[src/rtl/rx_symbol_demux.sv]
// Receive symbol demultiplexer.
// Classifies the received byte stream into packet payload (STP/SDP ... END/EDB),
// COM-led ordered sets (SKP/FTS/IDL) and framing errors. Every output is
// registered, so the response to a sampled byte appears on the following edge.
//
// Handshake: there is no back-pressure. valid_in qualifies D_in as a data byte
// (1) or a control character (0) on every clock. data_valid marks D_out as a
// payload byte for exactly one cycle, and the downstream buffer must accept it.
module rx_symbol_demux #(
   parameter int MAX_LEN = 1024,
   parameter int LEN_W   = 11,
   parameter int OS_SYMS = 3
) (
   input  logic             clk,
   input  logic             reset,
   input  logic [7:0]       D_in,
   input  logic             valid_in,
   output logic [7:0]       D_out,
   output logic             data_valid,
   output logic             pkt_start,
   output logic             pkt_type,
   output logic             pkt_end,
   output logic             pkt_abort,
   output logic [LEN_W-1:0] pkt_len,
   output logic             os_valid,
   output logic [1:0]       os_type,
   output logic             err
);

   localparam logic [7:0] C_STP = 8'hFB;
   localparam logic [7:0] C_SDP = 8'h5C;
   localparam logic [7:0] C_END = 8'hFD;
   localparam logic [7:0] C_EDB = 8'hFE;
   localparam logic [7:0] C_SKP = 8'h1C;
   localparam logic [7:0] C_IDL = 8'h7C;
   localparam logic [7:0] C_FTS = 8'h3C;
   localparam logic [7:0] C_COM = 8'hBC;

   localparam int OSC_W = $clog2(OS_SYMS + 1);

   typedef enum logic [1:0] {
      S_LINK    = 2'd0,
      S_PKT     = 2'd1,
      S_OSET    = 2'd2,
      S_DISCARD = 2'd3
   } state_t;

   state_t             state_q, state_d;
   logic [LEN_W-1:0]   cnt_q, cnt_d;
   logic [OSC_W-1:0]   os_cnt_q, os_cnt_d;
   logic [OSC_W-1:0]   os_next;
   logic [1:0]         os_cur_q, os_cur_d;
   logic [1:0]         os_code;

   logic [7:0]         d_out_q, d_out_d;
   logic               data_valid_q, data_valid_d;
   logic               pkt_start_q, pkt_start_d;
   logic               pkt_type_q, pkt_type_d;
   logic               pkt_end_q, pkt_end_d;
   logic               pkt_abort_q, pkt_abort_d;
   logic [LEN_W-1:0]   pkt_len_q, pkt_len_d;
   logic               os_valid_q, os_valid_d;
   logic [1:0]         os_type_q, os_type_d;
   logic               err_q, err_d;

   // Map an ordered-set body symbol to its os_type encoding; 00 means "not one".
   always_comb begin
      os_code = 2'b00;
      if (!valid_in) begin
         case (D_in)
            C_SKP:   os_code = 2'b01;
            C_FTS:   os_code = 2'b10;
            C_IDL:   os_code = 2'b11;
            default: os_code = 2'b00;
         endcase
      end
   end

   // Next-state and next-output decode for the framing state machine.
   always_comb begin
      state_d      = state_q;
      cnt_d        = cnt_q;
      os_cnt_d     = os_cnt_q;
      os_cur_d     = os_cur_q;
      os_next      = os_cnt_q + 1'b1;
      d_out_d      = d_out_q;
      data_valid_d = 1'b0;
      pkt_start_d  = 1'b0;
      pkt_type_d   = pkt_type_q;
      pkt_end_d    = 1'b0;
      pkt_abort_d  = 1'b0;
      pkt_len_d    = pkt_len_q;
      os_valid_d   = 1'b0;
      os_type_d    = os_type_q;
      err_d        = 1'b0;

      case (state_q)
         S_LINK: begin
            if (valid_in) begin
               err_d = 1'b1;
            end else begin
               case (D_in)
                  C_STP, C_SDP: begin
                     pkt_start_d = 1'b1;
                     pkt_type_d  = (D_in == C_SDP);
                     cnt_d       = '0;
                     state_d     = S_PKT;
                  end
                  C_COM: begin
                     os_cnt_d = '0;
                     state_d  = S_OSET;
                  end
                  C_SKP, C_IDL, C_FTS: ;
                  default: err_d = 1'b1;
               endcase
            end
         end

         S_PKT: begin
            if (valid_in) begin
               if (cnt_q == LEN_W'(MAX_LEN)) begin
                  // Oversized packet: drop the offending byte and swallow the rest.
                  err_d       = 1'b1;
                  pkt_abort_d = 1'b1;
                  pkt_len_d   = LEN_W'(MAX_LEN);
                  state_d     = S_DISCARD;
               end else begin
                  d_out_d      = D_in;
                  data_valid_d = 1'b1;
                  cnt_d        = cnt_q + 1'b1;
               end
            end else begin
               pkt_len_d = cnt_q;
               case (D_in)
                  C_END: begin
                     pkt_end_d = 1'b1;
                     state_d   = S_LINK;
                  end
                  C_EDB: begin
                     pkt_abort_d = 1'b1;
                     state_d     = S_LINK;
                  end
                  C_STP, C_SDP: begin
                     // Missing terminator: abort the old packet and open the new one.
                     err_d       = 1'b1;
                     pkt_abort_d = 1'b1;
                     pkt_start_d = 1'b1;
                     pkt_type_d  = (D_in == C_SDP);
                     cnt_d       = '0;
                  end
                  C_COM: begin
                     err_d       = 1'b1;
                     pkt_abort_d = 1'b1;
                     os_cnt_d    = '0;
                     state_d     = S_OSET;
                  end
                  default: begin
                     err_d       = 1'b1;
                     pkt_abort_d = 1'b1;
                     state_d     = S_LINK;
                  end
               endcase
            end
         end

         S_DISCARD: begin
            if (!valid_in) begin
               case (D_in)
                  C_END, C_EDB: state_d = S_LINK;
                  C_STP, C_SDP: begin
                     pkt_start_d = 1'b1;
                     pkt_type_d  = (D_in == C_SDP);
                     cnt_d       = '0;
                     state_d     = S_PKT;
                  end
                  C_COM: begin
                     os_cnt_d = '0;
                     state_d  = S_OSET;
                  end
                  default: ;
               endcase
            end
         end

         S_OSET: begin
            if (valid_in) begin
               err_d   = 1'b1;
               state_d = S_LINK;
            end else if (D_in == C_COM) begin
               // A fresh COM restarts the set rather than leaving it.
               err_d    = 1'b1;
               os_cnt_d = '0;
            end else if ((os_cnt_q == '0) ? (os_code != 2'b00) : (os_code == os_cur_q)) begin
               os_cur_d = os_code;
               os_cnt_d = os_next;
               if (os_next == OSC_W'(OS_SYMS)) begin
                  os_valid_d = 1'b1;
                  os_type_d  = os_code;
                  os_cnt_d   = '0;
                  state_d    = S_LINK;
               end
            end else begin
               err_d   = 1'b1;
               state_d = S_LINK;
            end
         end

         default: state_d = S_LINK;
      endcase
   end

   // State, counters and registered outputs; reset drops any packet in flight.
   always_ff @(posedge clk or posedge reset) begin
      if (reset) begin
         state_q      <= S_LINK;
         cnt_q        <= '0;
         os_cnt_q     <= '0;
         os_cur_q     <= 2'b00;
         d_out_q      <= 8'h00;
         data_valid_q <= 1'b0;
         pkt_start_q  <= 1'b0;
         pkt_type_q   <= 1'b0;
         pkt_end_q    <= 1'b0;
         pkt_abort_q  <= 1'b0;
         pkt_len_q    <= '0;
         os_valid_q   <= 1'b0;
         os_type_q    <= 2'b00;
         err_q        <= 1'b0;
      end else begin
         state_q      <= state_d;
         cnt_q        <= cnt_d;
         os_cnt_q     <= os_cnt_d;
         os_cur_q     <= os_cur_d;
         d_out_q      <= d_out_d;
         data_valid_q <= data_valid_d;
         pkt_start_q  <= pkt_start_d;
         pkt_type_q   <= pkt_type_d;
         pkt_end_q    <= pkt_end_d;
         pkt_abort_q  <= pkt_abort_d;
         pkt_len_q    <= pkt_len_d;
         os_valid_q   <= os_valid_d;
         os_type_q    <= os_type_d;
         err_q        <= err_d;
      end
   end

   assign D_out      = d_out_q;
   assign data_valid = data_valid_q;
   assign pkt_start  = pkt_start_q;
   assign pkt_type   = pkt_type_q;
   assign pkt_end    = pkt_end_q;
   assign pkt_abort  = pkt_abort_q;
   assign pkt_len    = pkt_len_q;
   assign os_valid   = os_valid_q;
   assign os_type    = os_type_q;
   assign err        = err_q;

endmodule

[config.mk]
export PLATFORM = ihp-sg13g2
export DESIGN_NAME = rx_symbol_demux
export DESIGN_NICKNAME = d
export VERILOG_FILES = /design/src/rtl/rx_symbol_demux.sv
export SDC_FILE = /design/constraint.sdc
export NUM_CORES = 1
export LEC_CHECK = 0
export CORE_MARGIN = 20
export CORE_UTILIZATION = 60
export DETAILED_ROUTE_END_ITERATION = 10
export DONT_BUFFER_PORTS = 1
export MAX_ROUTING_LAYER = Metal4
export PLACE_DENSITY = 0.79
export SETUP_SLACK_MARGIN = 0.05
export SYNTH_ARGS = -nofsm -noshare
export SYNTH_HDL_FRONTEND = slang
export SYNTH_SLANG_ARGS = --single-unit
[constraint.sdc]
create_clock -name clk -period 2.1 [get_ports clk]
set_input_delay 0.105 -clock clk [delete_from_list [all_inputs] [get_ports clk]]
set_output_delay 0.105 -clock clk [all_outputs]
set_load 0.1 [all_outputs]
======== Yosys cells after proc, flatten, opt, wreduce, memory -nomap -nowiden ========
Index checks and enable logic that the tools add are counted.
cells by class
  add/sub/neg operators ................... 2
  equality and inequality tests ........... 29
  muxes and demuxes ....................... 55
  bitwise logic cells ..................... 3
  reduce and logical (&&, ||, !) cells .... 17
operators by type and width
  kind                                            count
  two-way mux 11 bit                              6
  == test 8 bit (second input constant)           4
  two-way mux 2 bit                               15
  two-way mux 1 bit                               26
  one-hot mux 11 bit (2 select lines)             1
  == test 8 x 7 -> 1 bit (second input constant)  2
  != test 3 bit (second input constant)           5
  one-hot mux 2 bit (2 select lines)              3
  one-hot mux 2 bit (3 select lines)              2
  adder 11 x 1 -> 11 bit (second input constant)  1
  == test 11 bit (second input constant)          1
  != test 2 bit (second input constant)           5
  AND reduction 3 bit                             3
  == test 8 x 5 -> 1 bit (second input constant)  1
  == test 8 x 6 -> 1 bit (second input constant)  1
  one-hot mux 2 bit (4 select lines)              1
  AND reduction 4 bit                             2
  AND reduction 8 bit                             1
  == test 2 bit (second input constant)           3
  OR reduction 2 bit                              3
  OR reduction 6 bit                              1
  AND reduction 5 bit                             1
  zero test 2 bit                                 2
  != test 2 x 1 -> 1 bit (second input constant)  2
  other kinds (11)                                14
storage, ports and cells
  flip-flop bits (word level) ............. 45
  input port bits ......................... 11
  output and inout port bits .............. 28
  logic and storage cells ................. 120

======== Logic depth before layout (Yosys ltp) ========
Gate-level depths: netlist of run 1.
  depth after elaboration ................. 9
  depth in mapped cells ................... 7
  depth with buffers taken out ............ 6

======== Worst setup path after synthesis of run 1 ========
No wires, ideal clock.
  path kind ............................... input to register
  start ................................... input port D_in[0]
  end ..................................... register os_type_q[0], in the netlist os_type[0]
  library setup time ...................... 124 ps
  data arrival time ....................... 1301 ps
  data required time ...................... 1976 ps
  slack ................................... 675 ps
  stages on the path ...................... 6
  path buffers ............................ 0
  cell sequence ........................... or3_1 > nor4_1 > xor2_1 > a221oi_1 > nand3b_1 > mux2_1
on the way
  word-level cells in the longest chain between the ends .. 6
  elaborated cells on any way between the ends .. 11
  classes of those cells .................. eq/ne (5); mux (3); bitwise (1); reduce/logical (2)
ends and longest elaborated chain
  element                                              line  RTL
  from (decl)                                          16    input logic [7:0] D_in,
  == test 8 x 7 -> 1 bit (tied with other cells)       70    case (D_in)
  one-hot mux 2 bit (3 select lines)                   70
  two-way mux 2 bit                                    69    if (!valid_in) begin
  == test 2 bit or nonzero test 2 bit (tied branches)  193   end else if ((os_cnt_q == '0) ? (os_code != 2'b00) : (os_code == os_cur_q)) begin
  two-way mux 1 bit                                    193
  AND reduction 5 bit (no line)                        n/a
  to (signal assigned)                                 242   os_type_q <= os_type_d;
  to (decl)                                            63    logic [1:0] os_type_q, os_type_d;
Several ways; a longest one is shown, not always the timed one.
A chain may end at the register's enable or synchronous reset.

======== Worst setup path after layout of run 1 ========
  start ................................... register state_q[1]
  end ..................................... register os_type_q[1], in the netlist os_type[1]
on the way
  word-level cells in the longest chain between the ends .. 2
ends and longest elaborated chain
  element                        line  RTL
  from (decl)                    48    state_t state_q, state_d;
  from (signal assigned)         230   state_q <= state_d;
  == test 2 bit                  97    case (state_q)
  AND reduction 5 bit (no line)  n/a
Every way passes these cells.

==> results of run 1 <==
report_power, final:
group	total, mW	internal [mW]	switching [mW]
logic	0.459	0.226	0.233
registers	2.12	1.48	0.641
clock network	0.346	0.162	0.184
total	2.93	1.87	1.06
metrics by stage:
stage,instance area [um^2],utilization (%),hold slack [ns],std cells
6_report,4326,66.78,0.01920,250
2_1_floorplan,4044,-,0.2265,225
4_1_cts,4293,66.27,0.001980,248
3_5_place_dp,4064,62.75,0.2385,231
3_3_place_gp,4064,62.75,0.2381,231
5_1_grt,4326,66.78,0.009542,250
registers in the layout, summed over array words and instances (netlist names):
register and flops:
pkt_len 11, data_valid 1, os_cur_q 2, pkt_type 1, os_valid 1, pkt_start 1
os_type 2, pkt_abort 1, pkt_end 1, state_q 2, cnt_q 11, err 1
D_out 8, os_cnt_q 2
cells by family (layout without fill, tap and decap cells):
group	after synthesis	count (layout)	synth area share, %
AND/OR/NAND/NOR	79	79	18.31
AO/OA/AOI/OAI	49	49	12.46
flip-flops	45	45	54.51
buffers and inverters	30	55	4.980
multiplexers	19	19	8.660
XOR/XNOR	3	3	1.077
cells in the mapped netlist (7+ instances only):
| cell | instances |
|---|---|
| nand2b_1 | 7 |
| inv_1 | 22 |
| dfrbpq_1 | 45 |
| nor2_1 | 15 |
| nor3_1 | 8 |
| mux2_1 | 16 |
| a22oi_1 | 12 |
| a21oi_1 | 8 |
| nand3_1 | 8 |
| nand2_1 | 11 |
| o21ai_1 | 20 |
layout make-up:
type	count	area [um^2]	share of cell area, %
sequential	45	2205	50.96
multi-input combinational	150	1638	37.88
timing repair buffer	21	215.9	4.992
clock buffer	9	130.6	3.020
inverter	22	119.8	2.768
clock inverter	3	16.33	0.3775
final timing paths:
path	end	cells after the start	slack [ns]
worst max-delay path	os_type[1]	6	0.50
worst min-delay path	pkt_end	2	0.02
worst max register to register	os_type[1]	6	0.50
worst min register to register	cnt_q[10]	1	0.31
max in group asynchronous	os_valid	3	1.44
min in group asynchronous	pkt_len[0]	1	0.13
worst max-delay path: stages (launching register included):
cell and delay, ns:
dfrbpq_1 0.27, nand2b_1 0.14, nor2_1 0.10, nand4_1 0.18, a221oi_1 0.36, nand3b_1 0.25
mux2_1 0.18
per-layer routing:
| layer | global-route usage, % | up-vias | part of all wire (%) |
|---|---|---|---|
| Metal1 | - | 880 | - |
| Metal4 | 0 | 0 | 3.1 |
| Metal2 | 18.34 | 807 | 55 |
| Metal5 | - | - | 0 |
| Metal3 | 10.00 | 43 | 42 |
==> results, run 1 <==
- The clock transition time at the flip-flop clock pins of the worst setup and hold paths is 0.04 ns.
- The critical path launch point type is a flip-flop.
- The max-cap violation count is 0.
- The total number of tap cells is 0.
- The startpoint identified for the worst hold timing path is D_in[1].
- The wire length on Metal2 is 3882 um.
- Wire segments on Metal3 add up to slightly below 3000 um in the final route.
- The via count of the routed design is 1730.
- In this run, post-CTS repair resized a total of 0 instances.
- Across the routed clock network, the largest skew measured is 0.007070 ns.
- Post-CTS timing repair inserted 0 buffers for setup.
- For this run, the leading register cell type out of synthesis is dfrbpq_1.
- 39 I/O pins were placed.
- CTS saw 45 sinks.
- The maximum buffer depth of the clock tree is 2.
- Ranked by total cell area, the synthesized netlist is headed by dfrbpq_1 55%, mux2_1 7.2%, o21ai_1 4.5%.
- Dividing total power by cell area gives a power density of 676.3 nW/um^2.
- The number of filler instances in the final layout is 310.
- The proportion of netlist area held by the largest area contributor is a little over half.
- The total half-perimeter wirelength after legalization and detailed placement is about 5300 um.
- The max-fanout violation count is 0.
- The final hold violation count is 0.
- Clock tree synthesis selected as its root buffer the cell buf_4.
- In this run the tool buffered the top-level ports with 0 buffer cells.
- Leaving out fill and tap cells, the most frequent cell in the layout is dfrbpq_1.
- The total leakage power is around 160 nW.
- The number of DRC violations after detailed-routing iteration 0 is 103.
- Leaving out fill and tap cells, the most frequent cells in the layout are 45 x dfrbpq_1, 25 x inv_1, 20 x o21ai_1.
- At the end of the flow, the number of nets in the layout was 260.
- The final wirelength is roughly 7100 um.
- The number of global-route vias before repair is around 1700.
- Global routing finished with a remaining overflow of 0.
- The antenna diode count is 0.
- The number of remaining DRC errors is 0.
- The share of layout cells above drive strength 1 is 5.600%.
- The launch point of the critical path is state_q[1].
- The mapped netlist covers 4044 um^2.
- The number of distinct library cells after synthesis is 31.
- The critical-path maximum fanout is 8.
- The worst path arrival time is 1.71 ns.
- The area growth from synthesis to layout is 6.954%.
- At the placement stage, the worst setup path has a slack of ~0.37 ns.
- The worst pin sits at a relative slew slack of 82.01%.
- Wire segments on Metal4 add up to 216 um in the final route.
- Dividing the final minimum period by the clock period gives 76.20%.
- The number of nets in the synthesized netlist is 236.
- The clock tree synthesis step divided the H-tree into 3 levels.
- The number of hold buffers added after CTS was 5.
- The die footprint is between 10000 and 15000 um^2.
- The first global-routing pass estimated approximately 11000 um of wire.
- The total chip power is 2.925 mW.
- Static timing analysis puts the maximum clock frequency at 624.9 MHz.
- In this run the worst hold path is classified as primary input to flip-flop.
- The row count is 21.
- TritonCTS built the clock tree.
- The total count of max-transition violations in the final report is 0.
- The clock insertion delay at the later pin of the skew report is 0.24 ns.
- The setup slack after layout is 0.4998 ns.
- The share of synthesized area occupied by flip-flops and latches is 54.51%.
- The total number of yosys warnings is 1.
- The count of antenna-violating nets left after detailed routing is 0.
- For the pin with the worst max-slew slack, the measured transition is 0.4510 ns.
- The per-instance average area after synthesis is 17.97 um^2.
- After detailed routing, the number of vias per cell comes to 6.920.
- The x dimension of the die is 122.1 um.
- Measured along the y axis, the die boundary spans around 120 um.
- The register bit total from synthesis is 45.
- After detailed routing, the average wire length per cell comes to 28.24 um.
- Counting I/O delays and the setup requirement, the final critical path takes 1.600 ns.
- After technology mapping, the gate count stands at 225.
- The first TritonRoute pass finished after 4 iterations.
- The flow ran to the end, and the final reports show no timing, DRC or antenna violations.
- Entering global routing, the biggest net connects 17 pins.
- Setup violations remaining at the end of the flow were counted as 0.
- The synthesized design spends more area on one cell type than any other, namely dfrbpq_1.
- The worst-case IR drop observed on VDD is roughly 0.0049 V.
- The category of the most critical setup path is flip-flop to flip-flop.
- The initial core utilization is a little over three fifths.
- The number of antenna violations at the first check in global routing is 0.
- The overall routing resource usage is approximately a tenth.
- The area of the core is ~6500 um^2.
- The sum of negative setup slack is 0 ns.
- The startpoint identified for the worst register-to-register timing path is state_q[1].
- The required time of the critical path is about 2.2 ns.
- Setup repair after global routing left no endpoint under its margin.
- The kind of end point of the critical path is a flip-flop.
- The routability congestion estimate from global placement is 0.6603.
- The number of clock buffers added by TritonCTS is 9.
Note: power is estimated with default switching activity, not from simulation.
==> run 2: changes to the inputs <==
CORE_UTILIZATION = 55   (was 60)
PLACE_DENSITY = 0.77   (was 0.79)
clock period = 1.3 ns   (was 2.1 ns; I/O delays follow)
==> results, run 2 (synthesis gave the netlist of run 1 again) <==
- Unrepaired setup endpoints after global routing: true (was false).
- The clock skew is 0.007187 ns (was 0.007070 ns).
- The total of buffers placed on input and output ports is 0 (unchanged).
- The area of the core was 6782 um^2 (was 6477 um^2).
- The final wirelength is 7962 um (was 7061 um).
- The total net switching power came to 1.782 mW (was 1.058 mW).
- The count of antenna-violating nets left after detailed routing is 0 (unchanged).
- The maximum vdd drop is 0.01577 V (was 0.004939 V).
- The max-fanout violation count was 0 (unchanged).
- The cell with the largest stage delay on the worst path is a221oi_1 (unchanged).
- Status: finished, final reports clean (unchanged).
- The row count came to 21 (unchanged).
- The overall routing resource usage is 9.588% (was 9.499%).
- The number of DRC violations after detailed-routing iteration 0 is 121 (was 103).
- The kind of end point of the critical path is a flip-flop (unchanged).
- Ordered cell list for the critical path: or2_1, o21ai_1, nand4_1, a221oi_1, nand3b_1, mux2_1 (was nand2b_1, nor2_1, nand4_1, a221oi_1, nand3b_1, mux2_1).
- The average via count per standard cell was 6.271 (was 6.920).
- The die height is 125.8 um (was 122.1 um).
- The critical path launch point type is a flip-flop (unchanged).
- The synthesis-to-layout area growth is 21.40% (was 6.954%).
- The origin of the critical flop-to-flop path is os_cnt_q[1] (was state_q[1]).
- The share of layout cells above drive strength 1 is 11.78% (was 5.600%).
- Top library cells by usage in the layout, fill and taps aside: 67 x buf_1, 41 x dfrbpq_1, 25 x inv_1 (was 45 x dfrbpq_1, 25 x inv_1, 20 x o21ai_1).
- The final design utilization is 72.39% (was 66.78%).
- The total cell area at the placement stage is 4449 um^2 (was 4064 um^2).
- The critical-path maximum fanout was 5 (was 8).
- The clock network fraction of total power is 10.9% (was 11.8%).
- The most common cell after layout, fill and taps aside is buf_1 (was dfrbpq_1).
- The clock transition time at the flip-flop clock pins of the worst setup and hold paths is 0.05 ns (was 0.04 ns).
- The worst path arrival time came to 1.38 ns (was 1.71 ns).
- The worst hold path class is primary input to flip-flop (unchanged).
- The via count of the routed design came to 1969 (was 1730).
- The peak clock frequency supported by timing came to 787.5 MHz (was 624.9 MHz).
- The total number of tap cells is 0 (unchanged).
- The setup violation total in the final timing report is 0 (unchanged).
- The first-pass GRT wire length is 12000 um (was 10870 um).
- The switching power as a share of total power is 35.75% (was 36.17%).
- The global route total overflow is 0 (unchanged).
- The CTS tree is done (unchanged).
- The Metal3 wire length is 3128 um (was 2962 um).
- The worst setup timing slack at the placement stage was -0.01636 ns (was 0.3670 ns).
- The setup slack after layout is 0.03020 ns (was 0.4998 ns).
- The largest net degree at the start of global routing is 17 (unchanged).
- The maximum buffer depth of the clock tree is 2 (unchanged).
- The clock insertion delay at the later pin of the skew report came to 0.22 ns (was 0.24 ns).
- The max-cap violation count is 0 (unchanged).
- The total half-perimeter wirelength after legalization and detailed placement is 5743 um (was 5291 um).
- The number of top-level pins is 39 (unchanged).
- The wire length on Metal2 is 4317 um (was 3882 um).
- The cell-internal power came to 3.203 mW (was 1.867 mW).
- The die footprint is 15810 um^2 (was 14910 um^2).
- The number of global-route vias before repair came to 1900 (was 1725).
- The power density of the placed cells was 1015 nW/um^2 (was 676.3 nW/um^2).
- The cell class contributing the biggest share of worst-path delay was simple AND/OR/NAND/NOR gates (unchanged).
- The final critical path time including I/O delays and setup is 1.270 ns (was 1.600 ns).
- The combinational fraction of design power is 35.9% (was 15.7%).
- The launch instance of the worst min-delay path is valid_in (was D_in[1]).
- The required time of the critical path is 1.41 ns (was 2.21 ns).
- The area of all sequential standard cells is 2212 um^2 (was 2205 um^2).
- The total count of max-transition violations in the final report is 0 (unchanged).
- The count of TritonRoute iterations in the first routing pass is 4 (unchanged).
- The x dimension of the die was 125.8 um (was 122.1 um).
- The launch point of the critical path is os_cnt_q[1] (was state_q[1]).
- The number of filler instances in the final layout is 314 (was 310).
- The number of antenna violations at the first check in global routing is 0 (unchanged).
- The share of the clock period used by the worst path came to 97.68% (was 76.20%).
- The routability congestion estimate from global placement is 0.6629 (was 0.6603).
- The detail-routed net length per standard cell is 25.36 um (was 28.24 um).
- The Metal4 wire length is 517 um (was 216 um).
- The total number of H-tree levels was 3 (unchanged).
- The initial core utilization is 59.63% (was 62.44%).
- The TritonCTS buffer count is 9 (unchanged).
- The design area is 4910 um^2 (was 4326 um^2).
- The clock tree root buffer cell is buf_4 (unchanged).
- The final-stage net count is 324 (was 260).
- The total leakage power is 143.5 nW (was 156.6 nW).
- The transition time at the pin with the least slew margin is 0.4341 ns (was 0.4510 ns).
- The antenna diode count came to 0 (unchanged).
- The category of the most critical setup path is flip-flop to flip-flop (unchanged).
- The worst relative slew slack is 82.69% (was 82.01%).
- The clock net sink count came to 45 (unchanged).
- The area of combinational cells with multiple inputs came to 1700 um^2 (was 1638 um^2).
- The final hold violation count is 0 (unchanged).
- The worst stage delay on the critical path came to 0.21 ns (was 0.36 ns).
- The number of remaining DRC errors is 0 (unchanged).
- The fraction of power consumed by sequential logic was 53.2% (was 72.5%).
- The combined buffer and inverter count along the critical path is 0 (unchanged).
==> run 2: cell types whose count changed in the layout (fill, tap and decap cells not counted), sizes merged <==
cell,previous run,this run
buf,23,85
dlygate4sd3,7,9
==> run 2: final cells by class <==
class                      count  area share, %
multi-input combinational    150          34.63
inverter                      22          2.439
clock inverter                 3         0.3326
timing repair buffer          85          14.89
clock buffer                   9          2.661
sequential                    45          45.05
==> run 2: power groups by stage <==
stage / clock, mW / sequential, mW / combinational (mW)
final: 0.545 / 2.65 / 1.79
after global routing: 0.626 / 2.68 / 1.90
after CTS: 0.569 / 2.64 / 1.71
after detailed placement: 0 / 2.66 / 1.68
after global placement: 0 / 2.65 / 1.65
after floorplan: 0 / 3.36 / 0.622
==> run 2: path summary, 6_finish.rpt <==
kind | to | cells after the start | slack (ns)
worst max-delay path | os_type[0] | 6 | 0.03
worst min-delay path | pkt_len[0] | 3 | 0.04
worst max register to register | os_type[0] | 6 | 0.03
worst min register to register | D_out[5] | 2 | 0.29
max in group asynchronous | D_out[1] | 2 | 0.87
min in group asynchronous | cnt_q[3] | 1 | 0.12
==> run 2: per-stage QoR <==
stage | total power, mW | std cells | TNS (ns) | hold slack (ns)
after CTS | 4.914 | 306 | 0 | 0.004812
after global placement | 4.296 | 282 | -0.02302 | 0.2002
after floorplan | 3.983 | 225 | -0.1237 | 0.1865
final | 4.985 | 314 | 0 | 0.04296
after global routing | 5.207 | 314 | -0.3330 | 0.04432
after detailed placement | 4.333 | 282 | -0.03256 | 0.2046
==> run 2: worst register-to-register path: cells and delay by family, from the launching register on <==
| family | cells | stage delay (ns) |
|---|---|---|
| AO/OA/AOI/OAI | 2 | 0.32 |
| multiplexers | 1 | 0.17 |
| AND/OR/NAND/NOR | 3 | 0.49 |
| flip-flops | 1 | 0.18 |
==> run 2: timing repair <==
| item | CTS | global route |
|---|---|---|
| endpoints found under the setup margin | 22 | 32 |
| setup buffers | 4 | 7 |
| resized for setup | 3 | 17 |
| hold endpoints to repair | 10 | 1 |
| hold buffers | 8 | 1 |
| pin swaps | 5 | 12 |
| gates cloned | 0 | 0 |
==> run 2: metal layers <==
| layer | vias up | GRT usage [%] | share of wire (%) |
|---|---|---|---|
| Metal5 | - | - | 0 |
| Metal3 | 78 | 9.728 | 39 |
| Metal1 | 1008 | - | - |
| Metal2 | 883 | 18.60 | 54 |
| Metal4 | 0 | 0.3882 | 6.5 |
==> run 3: changes to the inputs <==
--- a/config.mk
+++ b/config.mk
@@ -13,2 +13,3 @@
 export PLACE_DENSITY = 0.77
+export RECOVER_POWER = 25
 export SETUP_SLACK_MARGIN = 0.05
==> constraint.sdc (replaced) <==
create_clock -name clk -period 1.3 [get_ports clk]
set_input_delay 0.195 -clock clk [delete_from_list [all_inputs] [get_ports clk]]
set_output_delay 0.195 -clock clk [all_outputs]
set_load 0.1 [all_outputs]
==> results, run 3 (synthesis gave the netlist of run 1 again) <==
- The checks that failed: setup timing.
- The overall routing resource usage is 9.929% (was 9.588%).
- The worst relative slew slack is 83.15% (was 82.69%).
- The worst path arrival time is 1.46 ns (was 1.38 ns).
- The worst stage delay on the critical path is 0.24 ns (was 0.21 ns).
- The total placed cells including tap cells is 294 (was 282).
- Unrepaired setup endpoints after global routing: true (unchanged).
- The required time of the critical path is 1.41 ns (about the same).
- The maximum buffer depth of the clock tree was 2 (unchanged).
- The max-cap violation count came to 0 (unchanged).
- The setup violation total in the final timing report is 2 (was 0).
- The final-stage net count is 329 (was 324).
- The clock skew is 0.007591 ns (was 0.007187 ns).
- The total number of tap cells is 0 (unchanged).
- The first-pass GRT wire length is 12480 um (was 12000 um).
- The synthesis-to-layout area growth is 21.40% (unchanged).
- The final critical path time including I/O delays and setup is 1.348 ns (was 1.270 ns).
- The design area came to 4910 um^2 (unchanged).
- The kind of end point of the critical path is a flip-flop (unchanged).
- The number of buffers inserted for hold repair after clock tree synthesis is 0 (was 8).
- The most common cell after layout, fill and taps aside is buf_1 (unchanged).
- The CTS tree is done (unchanged).
- The final wirelength is 7994 um (was 7962 um).
- The die height came to 125.8 um (unchanged).
- The detail-routed net length per standard cell is 25.06 um (was 25.36 um).
- The initial core utilization is 59.63% (unchanged).
- The total count of max-transition violations in the final report is 0 (unchanged).
- The most numerous cell type found on the critical path is buf_1.
- The final design utilization is 72.39% (unchanged).
- The total cell area at the placement stage is 4605 um^2 (was 4449 um^2).
- The category of the most critical setup path was primary input to flip-flop (was flip-flop to flip-flop).
- The via count of the routed design is 1975 (was 1969).
- The clock tree root buffer cell is buf_4 (unchanged).
- The number of DRC violations after detailed-routing iteration 0 is 127 (was 121).
- The power density of the placed cells is 1039 nW/um^2 (was 1015 nW/um^2).
- The peak clock frequency supported by timing is 742.0 MHz (was 787.5 MHz).
- The average via count per standard cell came to 6.191 (was 6.271).
- The antenna diode count was 0 (unchanged).
- The worst hold path class is primary input to flip-flop (unchanged).
- The setup slack after layout was -0.04771 ns (was 0.03020 ns).
- The share of the clock period used by the worst path is 103.7% (was 97.68%).
- The worst setup timing slack at the placement stage is -0.1524 ns (was -0.01636 ns).
- The maximum vdd drop came to 0.01026 V (was 0.01577 V).
- The Metal3 wire length came to 3392 um (was 3128 um).
- The clock insertion delay at the later pin of the skew report is 0.22 ns (about the same).
- The total number of H-tree levels came to 3 (unchanged).
- The x dimension of the die is 125.8 um (unchanged).
- The worst hold path cell count is 1 (was 3).
- The launch instance of the worst min-delay path is D_in[4] (was valid_in).
- The number of antenna violations at the first check in global routing was 0 (unchanged).
- The count of antenna-violating nets left after detailed routing came to 0 (unchanged).
- The routability congestion estimate from global placement is 0.5715 (was 0.6629).
- The TritonCTS buffer count is 9 (unchanged).
- The launch point of the critical path is D_in[4] (was os_cnt_q[1]).
- The origin of the critical flop-to-flop path is os_cnt_q[1] (unchanged).
- The transition time at the pin with the least slew margin came to 0.4226 ns (was 0.4341 ns).
- The total of buffers placed on input and output ports is 0 (unchanged).
- The final hold violation count came to 0 (unchanged).
- The wire length on Metal2 is 4172 um (was 4317 um).
- The cell with the largest stage delay on the worst path is a221oi_1 (unchanged).
- The final cell count without fillers is 319 (was 314).
- The cell depth of the worst flop-to-flop path came to 6 (unchanged).
- The number of global-route vias before repair is 1940 (was 1900).
- The total leakage power is 144.0 nW (was 143.5 nW).
- The die footprint is 15810 um^2 (unchanged).
- The row count is 21 (unchanged).
- The critical path launch point type is a primary input (was flip-flop).
- The count of TritonRoute iterations in the first routing pass is 4 (unchanged).
- The global route total overflow came to 0 (unchanged).
- Ordered cell list for the critical path: nand3_1, nor4_1, or4_1, buf_1, buf_1, a22oi_1, a221oi_1, mux2_1 (was or2_1, o21ai_1, nand4_1, a221oi_1, nand3b_1, mux2_1).
- The total half-perimeter wirelength after legalization and detailed placement is 6251 um (was 5743 um).
- The share of layout cells above drive strength 1 is 17.87% (was 11.78%).
- The critical-path maximum fanout is 5 (unchanged).
- Top library cells by usage in the layout, fill and taps aside: 56 x buf_1, 43 x dfrbpq_1, 29 x buf_2 (was 67 x buf_1, 41 x dfrbpq_1, 25 x inv_1).
- The number of top-level pins is 39 (unchanged).
- The area of the core is 6782 um^2 (unchanged).
- The total chip power came to 5.102 mW (was 4.985 mW).
- The max-fanout violation count is 0 (unchanged).
- The clock net sink count is 45 (unchanged).
- Status: finished with violations (was finished, final reports clean).
- The clock transition time at the flip-flop clock pins of the worst setup and hold paths was 0.05 ns (about the same).
- The number of remaining DRC errors was 0 (unchanged).
- The Metal4 wire length came to 429 um (was 517 um).
- The largest net degree at the start of global routing is 17 (unchanged).
-- run 3: cell count changes in the layout (fill, tap and decap cells not counted), moves of 2 or more --
| cell | change |
|---|---|
| buf_1 | -11 |
| buf_2 | +23 |
| dfrbpq_1 | +2 |
| dfrbpq_2 | -2 |
| dlygate4sd3_1 | -9 |
| nor2_1 | +2 |
| nor2_2 | -2 |
-- run 3: worst max-delay path, delay by kind of cell --
kind                   cells  cell delay, ns
multiplexers               1            0.21
AO/OA/AOI/OAI              2            0.33
AND/OR/NAND/NOR            3            0.60
buffers and inverters      2            0.14
-- run 3: routing by layer --
| metal | vias to the layer above | part of all wire, % | global-route usage (%) |
|---|---|---|---|
| Metal4 | 0 | 5.4 | 0.1493 |
| Metal1 | 1019 | - | - |
| Metal3 | 78 | 42 | 10.74 |
| Metal5 | - | 0 | - |
| Metal2 | 878 | 52 | 18.63 |
-- run 3: area by class of cell --
class	count	area, um^2
clock buffers	9	130.6
fillers	309	1872
repair buffers	90	751.2
flip-flops and latches	45	2208
inverters	22	119.8
multi-input cells	150	1684
clock inverters	3	16.33
-- run 3: repair_timing --
action | CTS | global route
setup buffers | 5 | 9
pin swaps | 8 | 6
setup endpoints to repair | 11 | 22
cloned | 0 | 0
gates resized for setup | 7 | 9
-- run 3: path summary, 6_finish.rpt --
kind / endpoint / slack (ns)
hold reg to reg: D_out[2] / 0.29
setup / recovery: state_q[1] / -0.05
min in group asynchronous: pkt_len[3] / 0.25
max in group asynchronous: os_valid / 0.54
setup reg to reg: os_type[1] / 0.01
hold / removal: D_out[4] / 0.1
-- run 3: per-stage QoR --
stage          setup TNS [ns]  hold WS [ns]
3_5_place_dp           -1.193        0.2777
3_3_place_gp          -0.4497        0.2715
4_1_cts                     0       0.08035
5_1_grt               -0.7571       0.07829
2_1_floorplan         -0.4817        0.2798
6_report             -0.09423       0.09633
-- run 3: power breakdown --
part	internal [mW]	switching, mW	total [mW]
Sequential	2.39	0.245	2.64
Clock	0.261	0.287	0.549
Combinational	0.631	1.28	1.92
